==> src/rtl/mem_stage_lsu_if.sv <==
// Data-memory bus between the MEM-stage load/store unit and the memory.
// The LSU holds a request until granted and later accepts one read beat.
interface mem_stage_lsu_if;
    logic        dmem_req;
    logic        dmem_we;
    logic [31:0] dmem_addr;
    logic [3:0]  dmem_be;
    logic [31:0] dmem_wdata;
    logic        dmem_gnt;
    logic        dmem_rvalid;
    logic [31:0] dmem_rdata;

    modport master (
        output dmem_req, dmem_we, dmem_addr, dmem_be, dmem_wdata,
        input  dmem_gnt, dmem_rvalid, dmem_rdata
    );

    modport slave (
        input  dmem_req, dmem_we, dmem_addr, dmem_be, dmem_wdata,
        output dmem_gnt, dmem_rvalid, dmem_rdata
    );
endinterface

==> src/rtl/mem_stage_lsu.sv <==
// RV32I MEM-stage load/store unit: one op in flight, decodes width and
// alignment, drives the data-memory bus and returns a tagged result.
module mem_stage_lsu #(
    parameter int TAG_W = 6
) (
    input  logic             clk,
    input  logic             rst,
    input  logic             in_valid,
    output logic             in_ready,
    input  logic             in_is_load,
    input  logic             in_is_store,
    input  logic [2:0]       in_funct3,
    input  logic [31:0]      in_addr,
    input  logic [31:0]      in_wdata,
    input  logic [31:0]      in_alu_result,
    input  logic [TAG_W-1:0] in_tag,
    mem_stage_lsu_if.master  dmem,
    output logic             out_valid,
    input  logic             out_ready,
    output logic [31:0]      out_data,
    output logic [TAG_W-1:0] out_tag,
    output logic             out_exc
);

    typedef enum logic [1:0] {
        ST_IDLE = 2'd0,
        ST_REQ  = 2'd1,
        ST_WAIT = 2'd2,
        ST_RESP = 2'd3
    } state_t;

    state_t             state_r;
    state_t             next_state_s;
    logic               out_valid_r,  next_out_valid_s;
    logic [31:0]        out_data_r,   next_out_data_s;
    logic [TAG_W-1:0]   out_tag_r,    next_out_tag_s;
    logic               out_exc_r,    next_out_exc_s;
    logic               req_r,        next_req_s;
    logic               we_r,         next_we_s;
    logic [3:0]         be_r,         next_be_s;
    logic [31:0]        addr_r,       next_addr_s;
    logic [31:0]        wdata_r,      next_wdata_s;
    logic [2:0]         ld_funct3_r,  next_ld_funct3_s;
    logic [1:0]         ld_off_r,     next_ld_off_s;

    logic               accept_s;
    logic               mem_op_s;
    logic               illegal_s;
    logic               misalign_s;
    logic [3:0]         st_be_s;
    logic [31:0]        st_wdata_s;
    logic [31:0]        shifted_s;
    logic [31:0]        load_data_s;

    assign in_ready = (state_r == ST_IDLE) || ((state_r == ST_RESP) && out_ready);
    assign accept_s = in_valid && in_ready;

    assign out_valid        = out_valid_r;
    assign out_data         = out_data_r;
    assign out_tag          = out_tag_r;
    assign out_exc          = out_exc_r;
    assign dmem.dmem_req    = req_r;
    assign dmem.dmem_we     = we_r;
    assign dmem.dmem_be     = be_r;
    assign dmem.dmem_addr   = addr_r;
    assign dmem.dmem_wdata  = wdata_r;

    // Decode the incoming op: legality, alignment and store byte lanes.
    always_comb begin
        mem_op_s   = in_is_load || in_is_store;
        illegal_s  = 1'b0;
        misalign_s = 1'b0;
        st_be_s    = 4'b1111;
        st_wdata_s = in_wdata;
        if (in_is_load && in_is_store) begin
            illegal_s = 1'b1;
        end else if (in_is_load) begin
            case (in_funct3)
                3'b011, 3'b110, 3'b111: illegal_s = 1'b1;
                default:                illegal_s = 1'b0;
            endcase
        end else if (in_is_store) begin
            illegal_s = (in_funct3 > 3'b010);
        end else begin
            illegal_s = 1'b0;
        end
        case (in_funct3[1:0])
            2'b01:   misalign_s = in_addr[0];
            2'b10:   misalign_s = |in_addr[1:0];
            default: misalign_s = 1'b0;
        endcase
        case (in_funct3)
            3'b000: begin
                st_be_s    = 4'b0001 << in_addr[1:0];
                st_wdata_s = {4{in_wdata[7:0]}};
            end
            3'b001: begin
                st_be_s    = 4'b0011 << in_addr[1:0];
                st_wdata_s = {2{in_wdata[15:0]}};
            end
            default: begin
                st_be_s    = 4'b1111;
                st_wdata_s = in_wdata;
            end
        endcase
    end

    // Align returned read data to the byte offset and apply the load extension.
    always_comb begin
        shifted_s = dmem.dmem_rdata >> {ld_off_r, 3'b000};
        case (ld_funct3_r)
            3'b000:  load_data_s = {{24{shifted_s[7]}}, shifted_s[7:0]};
            3'b100:  load_data_s = {24'h00_0000, shifted_s[7:0]};
            3'b001:  load_data_s = {{16{shifted_s[15]}}, shifted_s[15:0]};
            3'b101:  load_data_s = {16'h0000, shifted_s[15:0]};
            default: load_data_s = dmem.dmem_rdata;
        endcase
    end

    // Next-state and next-output logic; a new transfer overrides the state step.
    always_comb begin
        next_state_s     = state_r;
        next_out_valid_s = out_valid_r;
        next_out_data_s  = out_data_r;
        next_out_tag_s   = out_tag_r;
        next_out_exc_s   = out_exc_r;
        next_req_s       = req_r;
        next_we_s        = we_r;
        next_be_s        = be_r;
        next_addr_s      = addr_r;
        next_wdata_s     = wdata_r;
        next_ld_funct3_s = ld_funct3_r;
        next_ld_off_s    = ld_off_r;

        case (state_r)
            ST_IDLE: begin
                next_out_valid_s = 1'b0;
                next_req_s       = 1'b0;
            end
            ST_REQ: begin
                if (dmem.dmem_gnt) begin
                    next_req_s = 1'b0;
                    if (we_r) begin
                        next_state_s     = ST_RESP;
                        next_out_valid_s = 1'b1;
                        next_out_data_s  = 32'h0000_0000;
                        next_out_exc_s   = 1'b0;
                    end else begin
                        next_state_s = ST_WAIT;
                    end
                end else begin
                    next_req_s = 1'b1;
                end
            end
            ST_WAIT: begin
                if (dmem.dmem_rvalid) begin
                    next_state_s     = ST_RESP;
                    next_out_valid_s = 1'b1;
                    next_out_data_s  = load_data_s;
                    next_out_exc_s   = 1'b0;
                end else begin
                    next_state_s = ST_WAIT;
                end
            end
            ST_RESP: begin
                if (out_ready) begin
                    next_state_s     = ST_IDLE;
                    next_out_valid_s = 1'b0;
                end else begin
                    next_out_valid_s = 1'b1;
                end
            end
            default: begin
                next_state_s     = ST_IDLE;
                next_out_valid_s = 1'b0;
                next_req_s       = 1'b0;
            end
        endcase

        if (accept_s) begin
            next_out_tag_s   = in_tag;
            next_ld_funct3_s = in_funct3;
            next_ld_off_s    = in_addr[1:0];
            if (!mem_op_s) begin
                next_state_s     = ST_RESP;
                next_out_valid_s = 1'b1;
                next_out_data_s  = in_alu_result;
                next_out_exc_s   = 1'b0;
                next_req_s       = 1'b0;
            end else if (illegal_s || misalign_s) begin
                next_state_s     = ST_RESP;
                next_out_valid_s = 1'b1;
                next_out_data_s  = 32'h0000_0000;
                next_out_exc_s   = 1'b1;
                next_req_s       = 1'b0;
            end else begin
                next_state_s     = ST_REQ;
                next_out_valid_s = 1'b0;
                next_out_exc_s   = 1'b0;
                next_req_s       = 1'b1;
                next_we_s        = in_is_store;
                next_be_s        = in_is_store ? st_be_s : 4'b1111;
                next_addr_s      = {in_addr[31:2], 2'b00};
                next_wdata_s     = st_wdata_s;
            end
        end else begin
            next_ld_off_s = ld_off_r;
        end
    end

    // State and output registers with synchronous reset abandoning any op.
    always_ff @(posedge clk) begin
        if (rst) begin
            state_r     <= ST_IDLE;
            out_valid_r <= 1'b0;
            out_data_r  <= 32'h0000_0000;
            out_tag_r   <= {TAG_W{1'b0}};
            out_exc_r   <= 1'b0;
            req_r       <= 1'b0;
            we_r        <= 1'b0;
            be_r        <= 4'b0000;
            addr_r      <= 32'h0000_0000;
            wdata_r     <= 32'h0000_0000;
            ld_funct3_r <= 3'b000;
            ld_off_r    <= 2'b00;
        end else begin
            state_r     <= next_state_s;
            out_valid_r <= next_out_valid_s;
            out_data_r  <= next_out_data_s;
            out_tag_r   <= next_out_tag_s;
            out_exc_r   <= next_out_exc_s;
            req_r       <= next_req_s;
            we_r        <= next_we_s;
            be_r        <= next_be_s;
            addr_r      <= next_addr_s;
            wdata_r     <= next_wdata_s;
            ld_funct3_r <= next_ld_funct3_s;
            ld_off_r    <= next_ld_off_s;
        end
    end

endmodule

==> src/flat_wrapper.sv <==
// flat-port wrapper written by rule: the top's interface ports become plain ports
module mem_stage_lsu_flat 
#(
    parameter int TAG_W = 6
)
  (clk, rst, in_valid, in_ready, in_is_load, in_is_store, in_funct3, in_addr, in_wdata, in_alu_result, in_tag, out_valid, out_ready, out_data, out_tag, out_exc, dmem_dmem_req, dmem_dmem_we, dmem_dmem_addr, dmem_dmem_be, dmem_dmem_wdata, dmem_dmem_gnt, dmem_dmem_rvalid, dmem_dmem_rdata);
  mem_stage_lsu_if dmem_i ();
  input  logic clk;
  input  logic rst;
  input  logic in_valid;
  output logic in_ready;
  input  logic in_is_load;
  input  logic in_is_store;
  input  logic [2:0] in_funct3;
  input  logic [31:0] in_addr;
  input  logic [31:0] in_wdata;
  input  logic [31:0] in_alu_result;
  input  logic [TAG_W-1:0] in_tag;
  output logic out_valid;
  input  logic out_ready;
  output logic [31:0] out_data;
  output logic [TAG_W-1:0] out_tag;
  output logic out_exc;
  output wire logic [$bits(dmem_i.dmem_req)-1:0] dmem_dmem_req;
  output wire logic [$bits(dmem_i.dmem_we)-1:0] dmem_dmem_we;
  output wire logic [$bits(dmem_i.dmem_addr)-1:0] dmem_dmem_addr;
  output wire logic [$bits(dmem_i.dmem_be)-1:0] dmem_dmem_be;
  output wire logic [$bits(dmem_i.dmem_wdata)-1:0] dmem_dmem_wdata;
  input wire logic [$bits(dmem_i.dmem_gnt)-1:0] dmem_dmem_gnt;
  input wire logic [$bits(dmem_i.dmem_rvalid)-1:0] dmem_dmem_rvalid;
  input wire logic [$bits(dmem_i.dmem_rdata)-1:0] dmem_dmem_rdata;
  assign dmem_dmem_req = dmem_i.dmem_req;
  assign dmem_dmem_we = dmem_i.dmem_we;
  assign dmem_dmem_addr = dmem_i.dmem_addr;
  assign dmem_dmem_be = dmem_i.dmem_be;
  assign dmem_dmem_wdata = dmem_i.dmem_wdata;
  assign dmem_i.dmem_gnt = dmem_dmem_gnt;
  assign dmem_i.dmem_rvalid = dmem_dmem_rvalid;
  assign dmem_i.dmem_rdata = dmem_dmem_rdata;
  mem_stage_lsu #(.TAG_W(TAG_W)) u_core (.clk(clk), .rst(rst), .in_valid(in_valid), .in_ready(in_ready), .in_is_load(in_is_load), .in_is_store(in_is_store), .in_funct3(in_funct3), .in_addr(in_addr), .in_wdata(in_wdata), .in_alu_result(in_alu_result), .in_tag(in_tag), .dmem(dmem_i), .out_valid(out_valid), .out_ready(out_ready), .out_data(out_data), .out_tag(out_tag), .out_exc(out_exc));
endmodule
==> config.mk <==
export PLATFORM = ihp-sg13g2
export DESIGN_NAME = mem_stage_lsu_flat
export DESIGN_NICKNAME = d
export VERILOG_FILES = /design/src/rtl/mem_stage_lsu_if.sv /design/src/rtl/mem_stage_lsu.sv /design/src/flat_wrapper.sv
export SDC_FILE = /design/constraint.sdc
export NUM_CORES = 1
export LEC_CHECK = 0
export BUFFER_PORTS_ARGS = -buffer_cell sg13g2_buf_2
export CORE_ASPECT_RATIO = 0.9
export CORE_UTILIZATION = 52
export DETAILED_ROUTE_END_ITERATION = 7
export PLACE_DENSITY = 0.86
export SYNTH_ARGS = -nofsm -noshare
export SYNTH_HDL_FRONTEND = slang
export SYNTH_SLANG_ARGS = --single-unit
==> constraint.sdc <==
create_clock -name clk -period 1.9 [get_ports clk]
set_clock_uncertainty 0.2 [all_clocks]
set_input_delay 0.19 -clock clk [delete_from_list [all_inputs] [get_ports clk]]
set_output_delay 0.19 -clock clk [all_outputs]
set_load 0.01 [all_outputs]
==> results of run 1 <==
-- cell families after synthesis --
logic type	share of synthesized area
multiplexers	0.02682
AND/OR/NAND/NOR	0.1766
other	0.001185
flip-flops	0.4601
buffers and inverters	0.09290
AO/OA/AOI/OAI	0.2424
-- worst max-delay path, cell delays in order --
cell,delay [ns]
dlygate4sd3_1,0.37
buf_2,0.11
nand3b_1,0.14
and3_1,0.11
o21ai_1,0.06
buf_4,0.14
buf_4,0.12
buf_1,0.10
or3_1,0.10
a21oi_1,0.07
dlygate4sd3_1,0.39
-- worst paths after layout --
path	to	slack (ns)	cells after the start
worst max register to register	u_core.out_data[12]	0.08	8
worst min-delay path	u_core.dmem.dmem_wdata[27]	0.04	5
worst max-delay path	u_core.dmem.dmem_be[0]	0.05	11
worst min register to register	u_core.out_tag[1]	0.10	2
-- area by class of cell --
class	instances	area (µm²)
clock inverter	13	70.76
clock buffer	49	1504
timing repair buffer	522	5686
inverter	68	372.0
tie	117	849.1
fill	716	3569
sequential	115	5637
multi-input combinational	517	5478
-- repair_timing --
action,CTS,global route
endpoints found under the setup margin,0,5
gates resized for setup,0,16
hold buffers,142,2
setup buffers,0,15
hold endpoints to repair,113,2
-- flip-flops by register name, indices dropped and copies added, names as in the netlist --
register / count
u_core.dmem.dmem_wdata: 32
u_core.out_data: 32
u_core.dmem.dmem_addr: 30
u_core.out_tag: 6
u_core.dmem.dmem_be: 4
u_core.ld_funct3_r: 3
u_core.ld_off_r: 2
u_core.state_r: 2
u_core.dmem.dmem_req: 1
u_core.dmem.dmem_we: 1
u_core.out_exc: 1
u_core.out_valid: 1
-- synthesized netlist by cell type (2+ instances only) --
cell	n
a221oi_1	57
or3_1	70
nor2_2	2
nand3_1	3
nand2b_1	2
or2_1	7
nand3b_1	2
nor3_2	3
nor2_1	4
nor2b_1	28
nor3_1	10
buf_8	4
nand2_2	10
a21oi_2	2
o21ai_1	95
a21o_1	12
inv_1	67
and3_1	2
buf_2	30
and2_1	12
a21oi_1	115
buf_1	41
buf_4	7
a22oi_1	5
nand2_1	55
dfrbpq_1	115
mux2_1	16
-- routing by layer --
metal	part of all wire	track usage
Metal2	0.49	0.4374
Metal3	0.37	0.2067
Metal4	0.13	0.03282
Metal5	0.00081	0
-- stage by stage --
step / area, µm² / std cells / total power, W / setup WS [ns]
6_report: 19600 / 1401 / 0.008588 / 0.04583
5_1_grt: 19600 / 1401 / 0.008825 / 0.003790
4_1_cts: 19400 / 1385 / 0.008395 / 0.002886
3_5_place_dp: 15510 / 1181 / 0.004689 / 0.1968
3_3_place_gp: 15510 / 1181 / 0.004657 / 0.2833
2_1_floorplan: 13080 / 899 / 0.004248 / 0.4871
-- power by group through the flow --
stage	Clock [W]	Sequential (W)	Combinational (W)
final	0.00360	0.00359	0.00139
after global routing	0.00373	0.00360	0.00150
after CTS	0.00353	0.00358	0.00128
after detailed placement	0	0.00361	0.00108
after global placement	0	0.00360	0.00106
after floorplan	0	0.00361	0.000634
==> results.json, run 1 <==
{
  "routed_via_density": 6.372,
  "fin_crit_ns": 1.854,
  "metal2_length_um": 21680,
  "hpwl_um": 26760,
  "drtIter0Drc": 1039,
  "p_leak_nw": 434.9,
  "reg2reg_from": "u_core.state_r[1]",
  "fmax_mhz": 539.3,
  "yosysTopAreaCellShare": 0.4601,
  "io_pins": 256,
  "grt_usage": 0.1618,
  "crit_type": "in2reg",
  "ir_worst_vdd_mv": 6.034,
  "grt_antenna_before_repair": 0,
  "violations": "max-fanout violations",
  "ys_types": 35,
  "clock_path_buffers": 3,
  "final_nets": 1535,
  "seq_area_frac_synth": 0.4601,
  "swShare": 0.2232,
  "rows": 38,
  "finalSetupTns_ns": 0,
  "route.detailed.drc": 0,
  "tap_cells": 0,
  "maxSlewHeadroom": 0.8784,
  "power_frac_seq": 0.418,
  "cp_max_fo": 8,
  "cts_inserted_buffers": 49,
  "grt_max_degree": 17,
  "initial_utilization": 0.5286,
  "powerDensity_mw_per_mm2": 438.2,
  "clk_root_buffer_cell": "buf_8",
  "grt_pass1_wl_um": 64830,
  "wl_metal4_um": 5919,
  "final_common_cell": "buf_2",
  "die-height_um": 180.6,
  "status": "finished, violations left",
  "cp-startpoint": "in_funct3[1]",
  "coreArea_mm2": 0.02317,
  "final-hold-violation-count": 0,
  "yosys-top-cells-area": "dfrbpq_1, a21oi_1, or3_1",
  "comb_power_share": 0.162,
  "slew_viol_final": 0,
  "syn_area_mm2": 0.01225,
  "drive_above_1_share": 0.2470,
  "die_w_um": 196.8,
  "clkPwrFrac": 0.419,
  "grt_pass1_vias": 8453,
  "wire_per_inst_um": 31.55,
  "cp-start-kind": "input pin",
  "required_ns": 1.95,
  "synth_top_cell_by_area": "dfrbpq_1",
  "utilization": 0.8459,
  "h-tree-depth": 5,
  "hp-class": "in2reg",
  "clock-sinks": 115,
  "hold-worst-slack_ns": 0.03960,
  "rsz0062_at_grt": "no",
  "cp.arrival_ns": 1.90,
  "ys.warnings.count": 1,
  "final_cell_mix": "buf_2, dlygate4sd3_1, tiehi",
  "cts_tree": "built",
  "place_congestion": 0.5512,
  "hold_start": "in_wdata[27]",
  "die_area_mm2": 0.03553,
  "drv_fanout": 1,
  "wl_metal3_um": 16560,
  "area_growth_pct": 60.04,
  "setup_viol": 0,
  "ys_ff_latch": 115,
  "critPathCaptureType": "flop",
  "worstMarginPinSlew_ns": 0.3050,
  "clkTransAtPathRegs_ns": 0.03,
  "clkLatencyLatePin_ns": 0.37,
  "p_sw_w": 0.001916,
  "num_vias": 8927,
  "intPower_w": 0.006671,
  "ant_nets": 0,
  "portBuffers": 253,
  "grt_overflow": 0,
  "ys.flop_type": "dfrbpq_1",
  "routed_wl_um": 44200,
  "synth_cells": 784,
  "first_pass_iters": 5,
  "maxCapViolCount": 0,
  "avgSynthCellArea_um2": 15.62,
  "num_antenna_cells": 0,
  "finalCritPeriodShare": 0.9759
}
Power figures use the tool's default switching activity.
==> run 2: changes to the inputs <==
- ABC_AREA: not set -> 1
- PLACE_DENSITY: 0.86 -> 0.87
==> run 2 against run 1 <==
The flow still finishes with violations (max-fanout violations). First-iteration DRC count down 21%. Clock power down 1%. Total power up 15%. Area after synthesis shrank 4.9%. Routed wire length decreased by 10%. Flip-flop and latch count is the same. Sequential power increased by 12%. Worst hold slack lost 0.028 ns. Cell count increased by 1.6%. Via count fell by 7.2%. Critical endpoint is now u_core.dmem.dmem_wdata[5]. Largest power group is now registers.
==> results.json, run 2 <==
{
  "p_leak_nw": 408.2,
  "grt_antenna_before_repair": 0,
  "drtIter0Drc": 826,
  "nFillCells": 739,
  "coreArea_mm2": 0.02202,
  "initial_utilization": 0.5290,
  "ys.warnings.count": 1,
  "ys_ff_latch": 115,
  "drive_above_1_share": 0.2431,
  "routed_via_density": 5.819,
  "final_nets": 1557,
  "clock_path_buffers": 3,
  "area_growth_pct": 59.07,
  "io_pins": 256,
  "wire_per_inst_um": 27.80,
  "grt_max_degree": 17,
  "num_antenna_cells": 0,
  "seq_area_mm2": 0.005636,
  "hold_start": "dmem_dmem_rdata[5]",
  "place_congestion": 0.5848,
  "die_w_um": 192.8,
  "cp_max_fo": 8,
  "ir_worst_vdd_mv": 12.75,
  "worstMarginPinSlew_ns": 0.3006,
  "drv_fanout": 1,
  "status": "finished, violations left",
  "final-hold-violation-count": 0,
  "ys.flop_type": "dfrbpq_1",
  "critPathCaptureType": "flop",
  "clkTransAtPathRegs_ns": 0.02,
  "cts_inserted_buffers": 49,
  "ys_types": 28,
  "violations": "max-fanout violations",
  "utilization": 0.8415,
  "required_ns": 1.93,
  "powerDensity_mw_per_mm2": 533.3,
  "worst-r2r-setup-slack_ns": 0.10,
  "fmax_mhz": 539.2,
  "clock-sinks": 115,
  "hp-class": "in2reg",
  "setup_viol": 0,
  "placed_cells": 1234,
  "routed_wl_um": 39570,
  "portBuffers": 253,
  "grt_usage": 0.1519,
  "maxCapViolCount": 0,
  "die-height_um": 177.0,
  "die_area_mm2": 0.03412,
  "clk_root_buffer_cell": "buf_8",
  "wl_metal3_um": 14340,
  "route.detailed.drc": 0,
  "cts_tree": "built",
  "hpwl_um": 24640,
  "synth_top_cell_by_area": "dfrbpq_1",
  "seq_area_frac_synth": 0.4837,
  "multi_input_area_mm2": 0.004933,
  "clkLatencyLatePin_ns": 0.36,
  "hold-worst-slack_ns": 0.01174,
  "whs_path_depth": 7,
  "fin_ws_ns": 0.04524,
  "fin_crit_ns": 1.855,
  "grt_overflow": 0,
  "reg2reg_from": "u_core.state_r[0]",
  "crit_type": "in2reg",
  "finalCritPeriodShare": 0.9762,
  "wl_metal4_um": 4285,
  "reg2regPathDepth": 14,
  "hold_end": "u_core.out_data[5]",
  "tap_cells": 0,
  "slew_viol_final": 0,
  "place_ws_ns": 0.1590,
  "grt_pass1_wl_um": 58000,
  "metal2_length_um": 20940,
  "yosysMostFrequentCell": "nand2_1",
  "syn_area_mm2": 0.01165,
  "cp.arrival_ns": 1.88,
  "ant_nets": 0,
  "rows": 37,
  "final_cell_mix": "buf_2, nand2_1, a21oi_1",
  "synth_cells": 834,
  "final_common_cell": "buf_2",
  "finalNonFillerCells": 1423,
  "num_vias": 8281,
  "maxSlewHeadroom": 0.8801,
  "yosys-top-cells-area": "dfrbpq_1, nand2_1, a21oi_1",
  "finalSetupTns_ns": 0,
  "synth_common_cells": "nand2_1, a21oi_1, dfrbpq_1",
  "timing.rr.end": "u_core.dmem.dmem_wdata[5]",
  "avgSynthCellArea_um2": 13.97,
  "yosysTopAreaCellShare": 0.4837,
  "first_pass_iters": 5,
  "h-tree-depth": 5,
  "grt_pass1_vias": 7628,
  "cp-start-kind": "input pin"
}
## run 2: cell count changes in the layout (fill, tap and decap cells not counted), moves of 15 or more
cell and change:
nand2_1 +158, or3_1 -70, a221oi_1 -54, nor2_1 +35, buf_1 -33, nand3_1 +24, nor2b_1 -21, dlygate4sd3_1 -19
mux2_1 -16, a21oi_1 +15
## run 2: per-stage QoR
stage          power (W)  cell area, µm²
2_1_floorplan   0.005279           12480
6_report        0.009882           18530
5_1_grt          0.01028           18530
3_3_place_gp    0.005952           14840
3_5_place_dp    0.006004           14840
4_1_cts         0.009709           18440
## run 2: how the worst max path moves through the flow
stage,endpoint,startpoint,depth (start not counted)
after floorplan,u_core.dmem.dmem_wdata[31],u_core.state_r[0],13
after global placement,u_core.dmem.dmem_addr[12],in_is_store,14
after detailed placement,u_core.dmem.dmem_addr[20],in_is_store,14
after CTS,u_core.dmem.dmem_addr[17],in_is_store,15
after global routing,u_core.dmem.dmem_wdata[9],u_core.state_r[0],14
final,u_core.dmem.dmem_wdata[5],in_addr[1],14
## run 2: cell families after synthesis
kind of cell,Yosys count,share of synthesized area
compound gates,254,0.2014
buf+inv,136,0.09299
flops,115,0.4837
other cells,2,0.001246
simple gates,327,0.2207
## run 2: where the power goes
| part | internal [W] | total [W] | switching [W] |
|---|---|---|---|
| clock network | 0.00251 | 0.00355 | 0.00104 |
| registers | 0.00384 | 0.00403 | 0.000188 |
| logic | 0.000954 | 0.00231 | 0.00135 |
| total | 0.00731 | 0.00988 | 0.00258 |
## run 2: layout make-up
cell class              instances  share of cell area
clock inverters                13            0.003819
inverters                      77             0.02438
clock buffers                  49             0.08118
repair buffers                471              0.2744
multi-input cells             581              0.2663
tie cells                     117             0.04583
flip-flops and latches        115              0.3042
## run 2: repair_timing
action / CTS / global route
hold buffers: 124 / 0
setup buffers: 0 / 3
endpoints found under the setup margin: 0 / 45
gates resized for setup: 0 / 23
hold endpoints to repair: 115 / 0
## run 2: critical path, stage by stage
cell and delay (ns):
dlygate4sd3_1 0.38, buf_2 0.12, o21ai_1 0.14, nand2_1 0.10
nand2_1 0.06, nand2b_1 0.10, nor2_2 0.13, nand2_2 0.09
buf_4 0.12, inv_8 0.04, buf_4 0.11, buf_4 0.12
o21ai_1 0.08, a21oi_1 0.10
## run 2: metal layers
metal / global-route usage / up-vias / share of wire
Metal3: 0.1910 / 558 / 0.36
Metal2: 0.4228 / 3843 / 0.53
Metal1: - / 3880 / -
Metal5: 0 / - / 0
Metal4: 0.02094 / 0 / 0.11
==> run 3: changes to the inputs <==
- CTS_BUF_LIST: not set -> sg13g2_buf_8
- CTS_CLUSTER_DIAMETER: not set -> 50
==> run 3 against run 2 <==
The flow still finishes with violations (max-fanout violations). Worst setup slack gained 0.0094 ns. Clock power shrank 21%. Flip-flop and latch count is the same. Fmax grew 0.51%. Critical path type unchanged. Critical endpoint is now u_core.dmem.dmem_wdata[18]. Highest routed layer is now Metal5.
==> results.json, run 3 (synthesis gave the netlist of run 2 again) <==
{
  "fmax_mhz": 541.9,
  "fin_ws_ns": 0.05469,
  "reg2regPathDepth": 14,
  "clkLatencyLatePin_ns": 0.29,
  "grt_overflow": 0,
  "final_cell_mix": "buf_2, nand2_1, a21oi_1",
  "status": "finished, violations left",
  "worst-r2r-setup-slack_ns": 0.11,
  "timing.rr.end": "u_core.dmem.dmem_wdata[18]",
  "routed_via_density": 5.613,
  "grt_usage": 0.1382,
  "num_vias": 7853,
  "whs_path_depth": 4,
  "wl_metal4_um": 2837,
  "required_ns": 1.87,
  "cp-startpoint": "in_funct3[0]",
  "fin_crit_ns": 1.845,
  "wire_per_inst_um": 25.96,
  "cp_max_fo": 8,
  "maxSlewHeadroom": 0.8906,
  "rsz0062_at_grt": "yes",
  "clkTransAtPathRegs_ns": 0.02,
  "die_area_mm2": 0.03412,
  "clock_path_buffers": 3,
  "routed_wl_um": 36320,
  "cp.arrival_ns": 1.81,
  "h-tree-depth": 5,
  "cts_inserted_buffers": 49,
  "violations": "max-fanout violations",
  "tap_cells": 0,
  "hold_start": "in_wdata[24]",
  "hpwl_um": 24640,
  "first_pass_iters": 4,
  "utilization": 0.8068,
  "setup_viol": 0,
  "cts_setup_buffers": 0,
  "finalSetupTns_ns": 0,
  "drtIter0Drc": 643,
  "reg2reg_from": "u_core.state_r[0]",
  "die_w_um": 192.8,
  "wl_metal3_um": 13690,
  "finalPower_w": 0.009020,
  "route.detailed.drc": 0,
  "powerDensity_mw_per_mm2": 507.8,
  "crit_type": "in2reg",
  "maxCapViolCount": 0,
  "finalCritPeriodShare": 0.9712,
  "cts_tree": "built",
  "cp-start-kind": "input pin",
  "grt_pass1_wl_um": 53400,
  "metal2_length_um": 19700,
  "hp-class": "in2reg",
  "grt_max_degree": 17,
  "worstMarginPinSlew_ns": 0.2743,
  "area_growth_pct": 52.51,
  "io_pins": 256,
  "final-hold-violation-count": 0,
  "clk_root_buffer_cell": "buf_8",
  "portBuffers": 253,
  "coreArea_mm2": 0.02202,
  "place_congestion": 0.5848,
  "num_antenna_cells": 0,
  "grt_pass1_vias": 7304,
  "clock-sinks": 115,
  "p_leak_nw": 427.9,
  "ant_nets": 0,
  "drive_above_1_share": 0.2402,
  "initial_utilization": 0.5290,
  "grt_antenna_before_repair": 0,
  "final_nets": 1533,
  "place_ws_ns": 0.1590,
  "final_common_cell": "buf_2",
  "slew_viol_final": 0,
  "drv_fanout": 1,
  "ir_worst_vdd_mv": 21.42,
  "rows": 37,
  "critPathCaptureType": "flop",
  "die-height_um": 177.0,
  "hold_end": "u_core.dmem.dmem_wdata[24]"
}
[run 3: cell types whose count changed in the layout (fill, tap and decap cells not counted), sizes merged]
| cell | previous run | this run |
|---|---|---|
| buf | 396 | 393 |
| dlygate4sd3 | 124 | 103 |
[run 3: report_power, final]
group | internal (W) | switching, W
logic | 0.000897 | 0.00130
registers | 0.00384 | 0.000179
clock network | 0.00190 | 0.000902
total | 0.00664 | 0.00238
[run 3: routing by layer]
| metal | GRT usage | share of wire | up-vias |
|---|---|---|---|
| Metal1 | - | - | 3835 |
| Metal3 | 0.1827 | 0.38 | 400 |
| Metal4 | 0.009493 | 0.078 | 12 |
| Metal5 | 0 | 0.0025 | - |
| Metal2 | 0.3828 | 0.54 | 3606 |
[run 3: stage by stage]
step | cell area (µm²) | hold WS [ns] | cells
floorplan | 12480 | 0.08065 | 949
global placement | 14840 | 0.07413 | 1234
finish | 17760 | 0.02454 | 1399
detailed placement | 14840 | 0.07833 | 1234
global route | 17760 | 0.01946 | 1399
CTS | 17750 | 0.003601 | 1399
[run 3: worst max path at each step]
stage / endpoint / slack (ns) / depth (start not counted)
final: u_core.dmem.dmem_wdata[18] / 0.05 / 14
after global placement: u_core.dmem.dmem_addr[12] / 0.25 / 14
after floorplan: u_core.dmem.dmem_wdata[31] / 0.53 / 13
after global routing: u_core.dmem.dmem_wdata[18] / -0.007 / 14
after CTS: u_core.dmem.dmem_addr[20] / 0.11 / 12
after detailed placement: u_core.dmem.dmem_addr[20] / 0.16 / 14
[run 3: critical path: stages]
cell and delay, ns:
dlygate4sd3_1 0.37, buf_2 0.13, o21ai_1 0.15, nand2_2 0.09
nand2_1 0.04, nand2b_1 0.07, nor2_2 0.09, nand2_1 0.08
buf_4 0.12, inv_8 0.04, buf_2 0.12, buf_2 0.15
o21ai_1 0.10, a21oi_1 0.08
[run 3: layout make-up]
class / count / area (µm²)
timing repair buffer: 447 / 4681
inverter: 77 / 450.0
fill: 837 / 4255
clock inverter: 13 / 70.76
multi-input combinational: 581 / 4924
clock buffer: 49 / 1156
tie: 117 / 849.1
sequential: 115 / 5634
[run 3: timing repair]
| action | CTS | global route |
|---|---|---|
| resized for setup | 0 | 8 |
| hold buffers | 103 | 0 |
| endpoints found under the hold margin | 104 | 0 |
| endpoints found under the setup margin | 0 | 19 |
